<file path="src/rtl/counter_pkg.sv">
// Shared constants for the prescaled modulo counter family.
package counter_pkg;

   // Prescaler terminal counts for a 50 MHz system clock.
   localparam int unsigned PERIOD_1HZ    = 50_000_000;
   localparam int unsigned PERIOD_10HZ   = 5_000_000;

   // 30 bits comfortably covers PERIOD_1HZ.
   localparam int unsigned DIV_WIDTH_DEF = 30;

   // Values of the up_down input.
   localparam logic DIR_UP   = 1'b1;
   localparam logic DIR_DOWN = 1'b0;

endpackage

</file>
<file path="src/rtl/mod_counter_prescaled_tick_prescaler.sv">
// Tick prescaler: counts enabled cycles and fires once every max(period,1) of them.
import counter_pkg::*;

module tick_prescaler #(
   parameter int unsigned DIV_WIDTH = DIV_WIDTH_DEF
) (
   input  logic                 CLK_50M,
   input  logic                 RST,
   input  logic                 en,
   input  logic                 clear,
   input  logic [DIV_WIDTH-1:0] period,
   output logic                 expire,
   output logic                 tick
);

   logic [DIV_WIDTH-1:0] r_p;
   logic                 r_tick;
   logic [DIV_WIDTH-1:0] w_eff;
   logic [DIV_WIDTH-1:0] w_term;

   // A period of 0 behaves like 1 so the prescaler can never stall.
   assign w_eff  = (period == '0) ? DIV_WIDTH'(1) : period;
   assign w_term = w_eff - DIV_WIDTH'(1);

   // Expiry uses >= so that lowering the period mid-count fires on the next
   // enabled cycle instead of running all the way round the counter.
   assign expire = en && !clear && (r_p >= w_term);
   assign tick   = r_tick;

   // Prescaler count and registered tick pulse; clear (load) restarts the count.
   always_ff @(posedge CLK_50M) begin
      if (RST || clear) begin
         r_p    <= '0;
         r_tick <= 1'b0;
      end else if (en) begin
         if (expire) begin
            r_p    <= '0;
            r_tick <= 1'b1;
         end else begin
            r_p    <= r_p + DIV_WIDTH'(1);
            r_tick <= 1'b0;
         end
      end else begin
         r_tick <= 1'b0;
      end
   end

endmodule

</file>
<file path="src/rtl/mod_counter_prescaled.sv">
// Modulo-N up/down counter stepped by an integrated tick prescaler.
import counter_pkg::*;

module mod_counter_prescaled #(
   parameter int unsigned WIDTH     = 8,
   parameter int unsigned DIV_WIDTH = DIV_WIDTH_DEF
) (
   input  logic                 CLK_50M,
   input  logic                 RST,
   input  logic [DIV_WIDTH-1:0] period,
   input  logic [WIDTH-1:0]     limit,
   input  logic                 en,
   input  logic                 up_down,
   input  logic                 load,
   input  logic [WIDTH-1:0]     load_value,
   output logic [WIDTH-1:0]     LED,
   output logic                 tick,
   output logic                 wrap
);

   logic [WIDTH-1:0] r_led;
   logic             r_wrap;
   logic             w_expire;
   logic [WIDTH:0]   w_lim;
   logic [WIDTH:0]   w_lim_m1;
   logic [WIDTH:0]   w_led_ext;

   tick_prescaler #(
      .DIV_WIDTH (DIV_WIDTH)
   ) u_prescaler (
      .CLK_50M (CLK_50M),
      .RST     (RST),
      .en      (en),
      .clear   (load),
      .period  (period),
      .expire  (w_expire),
      .tick    (tick)
   );

   // Modulus in WIDTH+1 bits: limit 0 means the full 2^WIDTH range, and the
   // extra bit keeps lim-1 and the compares free of overflow.
   assign w_lim     = (limit == '0) ? {1'b1, {WIDTH{1'b0}}} : {1'b0, limit};
   assign w_lim_m1  = w_lim - {{WIDTH{1'b0}}, 1'b1};
   assign w_led_ext = {1'b0, r_led};

   // Count register with load mux and modulo step on the prescaler expiry edge.
   always_ff @(posedge CLK_50M) begin
      if (RST) begin
         r_led  <= '0;
         r_wrap <= 1'b0;
      end else if (load) begin
         // Loaded verbatim, even out of range; the next up step wraps it.
         r_led  <= load_value;
         r_wrap <= 1'b0;
      end else if (w_expire) begin
         if (up_down == DIR_UP) begin
            if (w_led_ext >= w_lim_m1) begin
               r_led  <= '0;
               r_wrap <= 1'b1;
            end else begin
               r_led  <= r_led + WIDTH'(1);
               r_wrap <= 1'b0;
            end
         end else begin
            if (r_led == '0) begin
               r_led  <= w_lim_m1[WIDTH-1:0];
               r_wrap <= 1'b1;
            end else if (w_led_ext > w_lim_m1) begin
               // Limit was lowered below the count: clamp without a wrap.
               r_led  <= w_lim_m1[WIDTH-1:0];
               r_wrap <= 1'b0;
            end else begin
               r_led  <= r_led - WIDTH'(1);
               r_wrap <= 1'b0;
            end
         end
      end else begin
         r_wrap <= 1'b0;
      end
   end

   assign LED  = r_led;
   assign wrap = r_wrap;

endmodule

</file>
<file path="config.mk">
export PLATFORM = asap7
export DESIGN_NAME = mod_counter_prescaled
export DESIGN_NICKNAME = d
export VERILOG_FILES = /design/src/rtl/counter_pkg.sv /design/src/rtl/mod_counter_prescaled_tick_prescaler.sv /design/src/rtl/mod_counter_prescaled.sv
export SDC_FILE = /design/constraint.sdc
export NUM_CORES = 1
export LEC_CHECK = 0
export BUFFER_PORTS_ARGS = -buffer_cell BUFx2_ASAP7_75t_R
export CAP_MARGIN = 10
export CORE_ASPECT_RATIO = 0.5
export CORE_MARGIN = 2
export CORE_UTILIZATION = 30
export CORNER = WC
export DETAILED_ROUTE_END_ITERATION = 7
export GPL_ROUTABILITY_DRIVEN = 0
export PLACE_DENSITY = 0.48
export RECOVER_POWER = 25
export SLEW_MARGIN = 20
export SYNTH_ARGS = -nofsm -noshare
export SYNTH_HDL_FRONTEND = slang
export SYNTH_HIERARCHICAL = 1
export SYNTH_MINIMUM_KEEP_SIZE = 0
export SYNTH_SLANG_ARGS = --single-unit
</file>
<file path="constraint.sdc">
# times in ps, capacitances in fF
create_clock -name CLK_50M -period 1450 [get_ports CLK_50M]
set_input_delay 72.5 -clock CLK_50M [delete_from_list [all_inputs] [get_ports CLK_50M]]
set_output_delay 72.5 -clock CLK_50M [all_outputs]
set_load 5 [all_outputs]
</file>
==> metrics list, run 1 <==
- Maximum frequency from static timing analysis: 1110 MHz
* Critical path required time: 1498 ps
* Largest fanout on the critical path: 23
* Post-synthesis compound-gate area fraction: 0.276
- Number of antenna diodes: 0
- Fraction of final layout cells sized beyond drive strength 1: 0.435
- Rel. slew slack: 0.328
- Dominant cells by area after synthesis: DFFHQNx1 16%, XNOR2x2 7.1%, OA21x2 6.3%
- For the worst-skew pair, the clock arrives at the later sink with an insertion delay of 70 ps.
- STA classifies the critical path endpoint as a register.
* Gate count after technology mapping: 627
- The number of global-route vias before repair is 5,269.
- In this run the number of H-tree levels came out at 2.
- Buffer levels on the longest clock path: 2
* Primary FF master, synth: DFFHQNx1
- Across every metal layer, demand over resource in global routing totals 0.0519.
- Main combinational cell family by area after synthesis: simple AND/OR/NAND/NOR gates
- Via Count: 5,739
- First-pass GRT wire length: ~2.7 mm
- The worst hold path belongs to the class in2reg.
- The region available for standard cell placement spans 237 µm².
* Simple-gate area share of the yosys netlist: 0.312
* Highest metal layer with signal wires: M5
- Final setup vio count: 0
- From bottom edge to top edge, the die measures ~15 µm.
- Effective utilization at floorplan: 0.307
* Hold Violations, Final: 0
* Seq/Total Area, Yosys: 0.161
* M3 WL: 789 µm
- The detailed router finished its first iteration with 167 violations.
* I/O pin count: 61
- By instance count, the leading cell after synthesis is INVx1.
* Number of hold-repair buffers added at the cts stage: 0
- In the finished design, the share of the clock period the worst path needs comes to 0.620.
* Post-CTS setup repair buffer count: 0
- Post-synthesis share of cell area spent on full adders, half adders and majority gates: 0.00903
- The pre-antenna-repair detailed-routing pass consisted of 4 iterations.
- Share of flip-flops with an asynchronous set or reset: 0
- Counting every sink on the clock net gives 40.
* Synth warnings: 33
* Top cell type by total area after synthesis: DFFHQNx1
- From left edge to right edge, the die measures 26.0 µm.
- Synthesis produced a netlist with a net count of a little under 700.
- M4 routed wirelength: ~90 µm
- The worst setup path is launched from a primary input.
- Number of max-slew violations in the final report: 0
- TritonCTS clock tree: done
* Largest net degree at the start of global routing: 30
- Dividing the detail-routed wire length by the instance count gives between 2 and 2.5 µm.
- Max rail drop VDD: about 0.38 mV
- Worst-path clk slew: 24 ps
- The root buffer cell chosen for the clock tree is BUFx8.
- The HPWL after detailed placement is 1.37 mm.
- Total Neg Setup Slack: 0 ps
- Number of buffers added on ports: 60
- CTS buffer count: 5
- Maximum capacitance violations: 0
* Area grow syn2layout: 4.21%
- The analysis attributes to cell leakage a power of 0.912 µW.
* Standard-cell rows: 40
- The final layout contains routed wiring with a total length of approximately 1.7 mm.
- The floorplan step defined a die boundary enclosing 390 µm².
- Share of the synthesized netlist area taken by xor and xnor gates: 0.131
- Fraction of post-synthesis cell area in the top cell type by area: 0.161
- Minimum hold slack: 38.4 ps
- A synthesized cell averages 0.116 µm².
* Setup repair after global routing missed its margin: false
- In this run the remaining antenna-violating nets after routing total 0.
- In the routed design, unresolved DRC markers number 0.
* Non-filler instance count after layout: 719
- After global routing the overflow that remains totals 0.
* # nets final: 690
- For this block, wires on M2 add up to 778 µm.
* Status: finished clean
- The critical path is of the in2reg type.
- After detailed placement, the design holds a cell count of 710.
* Final Critical Period: 899 ps
- Sorting the synthesized cells by how often they occur yields 62 x INVx1, 52 x OR3x1, 45 x OA21x2.
- Post-synthesis cell type count: 45
- After synthesis the netlist holds a flip-flop and latch count of 40.
* Power density normalized to cell area: between 900 and 1000 nW/µm²
- Synthesized cell area: about 73 µm²
- Arrival time at the worst endpoint: 948 ps
- Via count normalized by instance count: 7.98
* Number of gates resized after cts: 0
- Measured slew at the worst slew-check pin: 215 ps
* Maximum clock skew at final layout: around 4 ps
==> state kept, by name, indices dropped and copies added (netlist names) <==
register	flops
LED	8
wrap	1
u_prescaler/tick	1
u_prescaler/r_p	30
==> cell families (layout without fill, tap and decap cells) <==
logic type,count (synthesis),count (layout)
DFF,40,40
xor gates and xnor gates,59,59
AOI/OAI and AO/OA,166,166
and+or+nand+nor,236,236
adders and majority gates,5,5
buffers and inverters,121,133
==> layout by cell type (no fill, tap or decap), types with 14 or more instances in the layout <==
cell type	count
NAND2x1	22
NOR2x1	23
INVx1	63
XOR2x2	24
OR4x1	32
OR3x1	52
AND2x2	19
AND3x1	20
AO221x1	14
BUFx2	63
OA21x2	45
OA211x2	37
AO21x1	21
OR5x1	15
XNOR2x2	32
OR2x2	28
DFFHQNx1	40
==> per-layer routing <==
layer	up-vias	GRT usage
M7	-	0
M6	0	0
M5	0	0.0153
M4	50	0.0114
M3	234	0.0969
M2	3175	0.129
M1	2280	-
==> per-stage QoR <==
step	instance area [µm²]	power [µW]	utilization	setup WS, ps
2_1_floorplan	72.7	46.6	-	598
3_3_place_gp	74.1	50.2	0.313	470
3_5_place_dp	74.1	50.1	0.313	461
4_1_cts	75.6	76.0	0.319	534
5_1_grt	75.7	78.0	0.320	524
6_report	75.7	75.5	0.320	551
==> path summary, 6_finish.rpt <==
check,depth (start not counted),slack [ps],start,to
max,14,551,period[16],u_prescaler/r_p[5]$_SDFFE_PP0P_
min,3,38,RST,wrap$_SDFF_PP0_
max reg2reg,10,660,u_prescaler/r_p[2]$_SDFFE_PP0P_,u_prescaler/r_p[26]$_SDFFE_PP0P_
min reg2reg,2,133,u_prescaler/r_p[1]$_SDFFE_PP0P_,u_prescaler/r_p[1]$_SDFFE_PP0P_
==> report_power, final <==
part	internal, µW	switching [µW]	leakage [µW]
Clock	16.9	9.47	0.0306
Combinational	10.7	10.3	0.778
Sequential	26.2	1.02	0.103
Total	53.8	20.8	0.912
==> area by class of cell <==
cell class,count,area (µm²)
multi-input combinational,466,52.9
timing repair buffer,63,4.59
inverter,63,2.76
sequential,40,11.7
clock buffer,7,1.52
tap,80,2.33
fill,1175,161
==> critical path, stage by stage <==
cell     delay [ps]
BUFx2            40
OR4x1            95
OR4x1            94
BUFx2            59
BUFx2            54
OA211x2          62
NOR2x1           28
OR2x2            33
AO221x1          47
AND4x1           58
AO221x1          43
AND5x1           89
BUFx2            94
OA211x2          64
(Power assumes the default switching activity.)
==> run 2: changes to the inputs <==
--- a/config.mk
+++ b/config.mk
@@ -5,6 +5,7 @@
 export SDC_FILE = /design/constraint.sdc
 export NUM_CORES = 1
 export LEC_CHECK = 0
+export ABC_AREA = 1
 export BUFFER_PORTS_ARGS = -buffer_cell BUFx2_ASAP7_75t_R
 export CAP_MARGIN = 10
 export CORE_ASPECT_RATIO = 0.5
==> constraint.sdc (replaced) <==
# times in ps, capacitances in fF
create_clock -name CLK_50M -period 890 [get_ports CLK_50M]
set_input_delay 44.5 -clock CLK_50M [delete_from_list [all_inputs] [get_ports CLK_50M]]
set_output_delay 44.5 -clock CLK_50M [all_outputs]
set_load 5 [all_outputs]
==> metrics list, run 2 <==
* Status: finished clean
- The filler cells instantiated in the layout total 1,503.
- WL/cell: just under 2 µm
- The number of global-route vias before repair came to 6,435.
- Largest net degree at the start of global routing: 24
- The final number of max-transition violations is 0.
* NetSw: 50.9 µW
- The number of nets in the synthesized netlist is 904.
* Final Critical Period: 790 ps
* Most common library cell in the layout ignoring fill and taps: INVx1
- CTS buffer count: 5
- In this run the deepest clock path goes through 2 buffers.
- Seq/Total Area, Yosys: 0.126
* Number of sinks handled by clock tree synthesis: 40
- By instance count, the leading cell after synthesis is INVx1.
- For this block, the routed nets add up to 1.96 mm of wire.
- The share of synthesized area in the top cell type comes to 0.138.
- Critical path required time: 936 ps
- Gate count after technology mapping: 853
- Width of the die: 28.8 µm
- Synthesized cell area: 92.3 µm²
- Capturing element type of the critical path: register
- The area growth from synthesis to layout is 6.78%.
- Number of gates resized after cts: 0
- Clock latency on the worst-skew pair: between 70 and 80 ps
- Along the worst path, the maximum fanout reaches 9.
- Flip-flop count of the largest register after layout: 30
- Die Outline Area: around 470 µm²
* Initial detailed-routing violation count: 79
- Synth warnings: 33
- Seq cells post-synth: 40
- In this run the tool buffered the top-level ports with 60 buffer cells.
- HPWL after detailed placement: 1.70 mm
- Global routing finished with a remaining overflow of 0.
* Fraction of final layout cells sized beyond drive strength 1: 0.223
- Maximum frequency from static timing analysis: 1270 MHz
- CTS built an H-tree with a depth of 2.
- Setup repair after global routing left no endpoint under its margin.
- Effective utilization at floorplan: 0.307
* Hold Violations, Final: 0
- Dominant cells by area after synthesis: AOI21x1 14%, DFFHQNx1 13%, OAI21x1 11%
- Area of the core region: 300 µm²
- Leakage: around 1.1 µW
- Maximum capacitance violations: 0
* Total track usage: 0.0510
* Via Count: 6,670
- Once the clock tree was built, the setup fixing pass inserted 0 buffers.
* Primary FF master, synth: DFFHQNx1
* First-pass DRT Iterations: 4
- Rel. slew slack: 0.271
- At the worst endpoint, the arrival time is 835 ps.
- Number of DRC violations after detailed routing: 0
* Via count normalized by instance count: 6.74
- Of the total power, the clock network draws 0.311.
- The netlist uses 36 different library cells.
- The critical path is of the in2reg type.
* Share of flip-flops with an asynchronous set or reset: 0
- Switching power as a share of total power: 0.355
- The floorplan has 45 rows.
* Path type of the worst min-delay path: in2reg
- At the end of the flow the core is filled with cells to 0.328.
* Part of the power in combinational logic: 0.377
- VDD sags by at most 0.624 mV.
* Top post-synthesis cells by count: 139 x INVx1, 109 x AOI21x1, 100 x NAND2x1
- For this design, the CTS-stage hold fixing added 0 buffers.
- After clock tree synthesis, the clock-pin slew on the worst setup and hold paths is 27 ps.
- At the pin with the least slew margin, the transition time is 233 ps.
* Top cell type by total area after synthesis: AOI21x1
* Height of the chip: 16.4 µm
- Power density normalized to cell area: 1450 nW/µm²
- The final layout contains between 900 and 1,000 nets.
* First-pass GRT wire length: around 3.2 mm
- The internal portion of the total power is 91.3 µW.
- The clock arrives with 3.41 ps of skew.
- Cell at the root of the clock tree: BUFx8
- 61 I/O pins were placed.
* Share of the clock period used by the worst path: 0.887
- 0 antenna diodes ended up in the layout.
- Setup violations remaining at the end of the flow were counted as 0.
- Most flop-heavy register: u_prescaler/r_p
* Average size of a mapped cell: 0.108 µm²
* Top library cells by usage in the layout, fill and taps aside: 141 x INVx1, 109 x AOI21x1, 101 x NAND2x1, 99 x NOR2x1, 86 x OAI21x1
- The share of total power dissipated in sequential elements is 0.312.
* Total Neg Setup Slack: 0 ps
- Antenna Nets Post-Route: 0
* Worst setup SP type: primary input
- TritonCTS clock tree: done
run 2: cell count changes after synthesis, moves of 31 or more:
cell	previous run	this run
AOI21x1	8	109
NAND2x1	22	100
INVx1	62	139
NOR2x1	23	99
OAI21x1	10	86
OA21x2	45	6
OA211x2	37	0
OR4x1	32	0
OR3x1	52	21
XNOR2x2	32	1
run 2: power by group through the flow:
stage	Combinational (µW)	Sequential [µW]	Clock, µW
after floorplan	46.7	45.2	0
after CTS	54.5	44.7	45.3
after global routing	57.0	44.8	46.8
after detailed placement	54.4	46.2	0
final	54.0	44.7	44.6
after global placement	53.9	46.2	0
run 2: final timing paths:
kind	startpoint	depth (start not counted)	slack [ps]	to
setup / recovery	period[12]	24	100	LED[6]$_SDFFE_PP0P_
hold / removal	RST	2	25	LED[5]$_SDFFE_PP0P_
setup reg to reg	u_prescaler/r_p[0]$_SDFFE_PP0P_	12	250	u_prescaler/r_p[19]$_SDFFE_PP0P_
hold reg to reg	u_prescaler/r_p[24]$_SDFFE_PP0P_	2	114	u_prescaler/r_p[24]$_SDFFE_PP0P_
run 2: metrics by stage:
stage	hold slack (ps)	instances	area [µm²]	setup slack, ps	power (µW)
floorplan	39.6	853	92.3	104	92.0
global placement	100	980	96.7	50.2	100
detailed placement	103	982	97.1	45.3	101
CTS	21.1	990	98.7	120	144
global route	22.0	990	98.6	54.2	149
finish	25.4	990	98.6	100	143
run 2: final cells by class:
type,count,area (µm²),area share
tap,90,2.62,0.0266
clock buffer,7,1.52,0.0154
sequential,40,11.7,0.118
multi-input combinational,637,71.0,0.720
inverter,147,6.53,0.0663
clock inverter,1,0.0729,0.000740
timing repair buffer,68,5.16,0.0524
run 2: kinds of logic after synthesis:
| group | Yosys count | synth area share |
|---|---|---|
| flip-flops | 40 | 0.126 |
| AND/OR/NAND/NOR | 365 | 0.417 |
| adder cells (fa/ha/maj) | 7 | 0.00995 |
| buffers and inverters | 176 | 0.104 |
| XOR/XNOR | 34 | 0.0591 |
| AO/OA/AOI/OAI | 231 | 0.283 |
run 2: routing by layer:
| layer | share of wire | up-vias | wire length, µm | global-route usage |
|---|---|---|---|---|
| M6 | 0 | 0 | 0 | 0 |
| M4 | 0.049 | 57 | 96 | 0.0118 |
| M3 | 0.48 | 188 | 936 | 0.103 |
| M2 | 0.45 | 3603 | 876 | 0.121 |
| M5 | 0.026 | 0 | 51 | 0.00939 |
| M1 | - | 2822 | - | - |
| M7 | 0 | - | 0 | 0 |
run 2: critical path, stage by stage:
cell,delay [ps]
BUFx2,40
NOR2x1,29
NAND2x1,28
NOR2x2,33
INVx1,22
OAI21x1,56
BUFx2,88
NOR3x2,43
XOR2x2,59
NOR2x1,25
INVx1,27
OAI21x1,24
INVx1,19
NAND2x1,16
NOR2x1,18
NAND2x1,19
NOR2x1,22
OAI21x1,21
INVx1,27
NOR2x1,24
NOR2x1,60
AO21x1,46
OAI21x1,20
AOI21x1,19
==> run 3: changes to the inputs <==
--- a/config.mk
+++ b/config.mk
@@ -10,11 +10,11 @@
 export CAP_MARGIN = 10
 export CORE_ASPECT_RATIO = 0.5
 export CORE_MARGIN = 2
-export CORE_UTILIZATION = 30
+export CORE_UTILIZATION = 45
 export CORNER = WC
 export DETAILED_ROUTE_END_ITERATION = 7
 export GPL_ROUTABILITY_DRIVEN = 0
-export PLACE_DENSITY = 0.48
+export PLACE_DENSITY = 0.65
 export RECOVER_POWER = 25
 export SLEW_MARGIN = 20
 export SYNTH_ARGS = -nofsm -noshare
==> metrics list, run 3 (same netlist as run 2, synthesis figures left out) <==
- Summed over all cells, the static leakage comes to between 1 and 1.5 µW.
- Hold Violations, Final: 0
- Share of the clock period used by the worst path: 0.899
- Of all nets on the critical path, the largest fanout is 9.
- The area growth from synthesis to layout is 5.40%.
- Area of the core region: roughly 200 µm²
* Minimum hold slack: 3.86 ps
* First-pass GRT wire length: 2.92 mm
- Rel. slew slack: 0.359
- The number of antenna diodes in the final layout is 0.
* Crit path top cell by count: NOR2x1
* Post-Route WL: roughly 1.8 mm
* Post-CTS setup repair buffer count: 0
- At the pin with the least slew margin, the transition time is 205 ps.
- Total Neg Setup Slack: 0 ps
- Arrival time at the worst endpoint: between 800 and 900 ps
- HPWL after detailed placement: between 1.5 and 2 mm
- Overall overflow remaining after global route: 0
- The routed design uses 116 µm of M4 wire.
- Status: finished clean
- Cell at the root of the clock tree: BUFx4
* Most common library cell in the layout ignoring fill and taps: INVx1
- TritonCTS built the clock tree.
- Height of the chip: approximately 14 µm
* Initial detailed-routing violation count: 80
- Timing would allow up to 1250 MHz.
- Including well taps, the total number of placed cells is between 900 and 1,000.
- Final Critical Period: between 800 and 900 ps
* WL/cell: 1.81 µm
* Capturing element type of the critical path: register
- The floorplan step defined a die boundary enclosing 343 µm².
- Antenna Nets Post-Route: 0
- Path type of the worst setup path: in2reg
- Clock tree synthesis found a total of 40 sinks.
- The first TritonRoute pass finished after 4 iterations.
- Width of the die: 24.3 µm
* Standard-cell rows: 36
* Number of gates resized after cts: 0
- Via count normalized by instance count: between 6 and 7
- VDD sags by at most 0.550 mV.
- For the final database, setup skew stands at 5.24 ps.
* Critical path required time: 968 ps
- Number of max-slew violations in the final report: 0
- # nets final: 951
- CTS buffer count: 5
- After detailed routing, the number of remaining DRC violations is 0.
- Clock latency on the worst-skew pair: 82 ps
- In the global route stage, overall resource usage came out at 0.0632.
* Worst setup SP type: primary input
- Highest metal layer with signal wires: M5
- After clock tree synthesis, the flow added hold-fix buffers numbering 0.
- Setup repair after global routing left no endpoint under its margin.
- Cell family with most CP delay: simple AND/OR/NAND/NOR gates
* Critical Path Max Stage Delay: a little under 80 ps
- Entering global routing, the biggest net connects 22 pins.
* Worst-path clk slew: 37 ps
- Most flop-heavy register: u_prescaler/r_p
- In this run the number of H-tree levels came out at 2.
* M2 Wirelength: between 700 and 800 µm
- Hold path startpoint: RST
* CP max stage cell: OAI21x1
- Final setup vio count: 0
- The tightest min-delay check is of the in2reg type.
* Worst reg2reg startpoint: u_prescaler/r_p[0]$_SDFFE_PP0P_
* I/O pin count: 61
- Cell Chain, Critical Path: BUFx2 > NOR2x1 > NAND2x1 > NOR2x1 > INVx1 > OAI21x1 > NOR2x1 > NAND2x1 > OAI21x1 > AOI21x1 > NOR2x1 > NAND3x1 > NOR2x1 > NAND2x1 > NOR2x1 > OAI21x1 > INVx1 > NOR2x1 > NOR2x1 > AO21x1 > OAI21x1 > AOI21x1
* Via Count: 6,639
- CP startpoint: period[12]
* Number of buffers and inverters on the critical path: 3
- Fraction of final layout cells sized beyond drive strength 1: 0.223
- Buffer levels on the longest clock path: 2
- The register with the most flip-flops in the layout has 30 of them.
- Number of buffers added on ports: 60
- The top cell types in the final layout, fill and taps aside, are 141 x INVx1, 109 x AOI21x1, 101 x NAND2x1, 100 x NOR2x1, 86 x OAI21x1.
- Wire segments on M3 add up to 852 µm in the final route.
* Maximum capacitance violations: 0
- Effective utilization at floorplan: 0.470
- The finished layout holds 973 standard cells, fillers aside.
* Power density normalized to cell area: approximately 1300 nW/µm²
* Number of global-route vias before repair: 6,344
run 3: cell types whose count changed in the layout (fill, tap and decap cells not counted), sizes merged:
cell | before | now
INV | 148 | 147
BUF | 75 | 77
run 3: cell type report:
class,count,area (µm²)
fillers,1097,99.0
flip-flops and latches,40,11.7
clock buffers,8,0.773
multi-input cells,637,70.9
well taps,72,2.10
repair buffers,69,5.29
inverters,147,6.53
run 3: path summary, 6_finish.rpt:
kind,slack [ps],endpoint,cells after the start
worst max-delay path,90,LED[2]$_SDFFE_PP0P_,22
worst min-delay path,4,LED[3]$_SDFFE_PP0P_,2
worst max register to register,242,u_prescaler/r_p[19]$_SDFFE_PP0P_,12
worst min register to register,113,u_prescaler/r_p[24]$_SDFFE_PP0P_,2
run 3: power breakdown:
part	internal, µW	switching, µW
Clock	11.2	14.2
Sequential	42.8	1.47
Combinational	20.4	32.1
run 3: worst reg2reg max path: stages, from the launching register on:
cell      delay (ps)
DFFHQNx1         101
NOR2x1            48
AND3x1            60
AND3x1            58
AND3x1            56
AND2x2            39
AND3x1            66
AND2x2            54
NAND2x1           21
NOR2x1            45
AO21x1            43
NAND2x1           17
AOI21x1           19
run 3: metal layers:
layer  vias up  track usage
M1        2823            -
M2        3559        0.145
M3         210        0.132
M4          47       0.0140
M5           0       0.0130
M6           0            0
M7           -            0
run 3: per-stage QoR:
stage / setup slack [ps] / cell area [µm²] / utilization / total power [µW]
finish: 89.6 / 97.3 / 0.496 / 123
global placement: 48.3 / 96.3 / 0.490 / 99.4
global route: 49.6 / 97.3 / 0.496 / 128
CTS: 118 / 97.4 / 0.496 / 124
detailed placement: 28.9 / 96.7 / 0.492 / 100
floorplan: 104 / 92.3 / - / 92.0
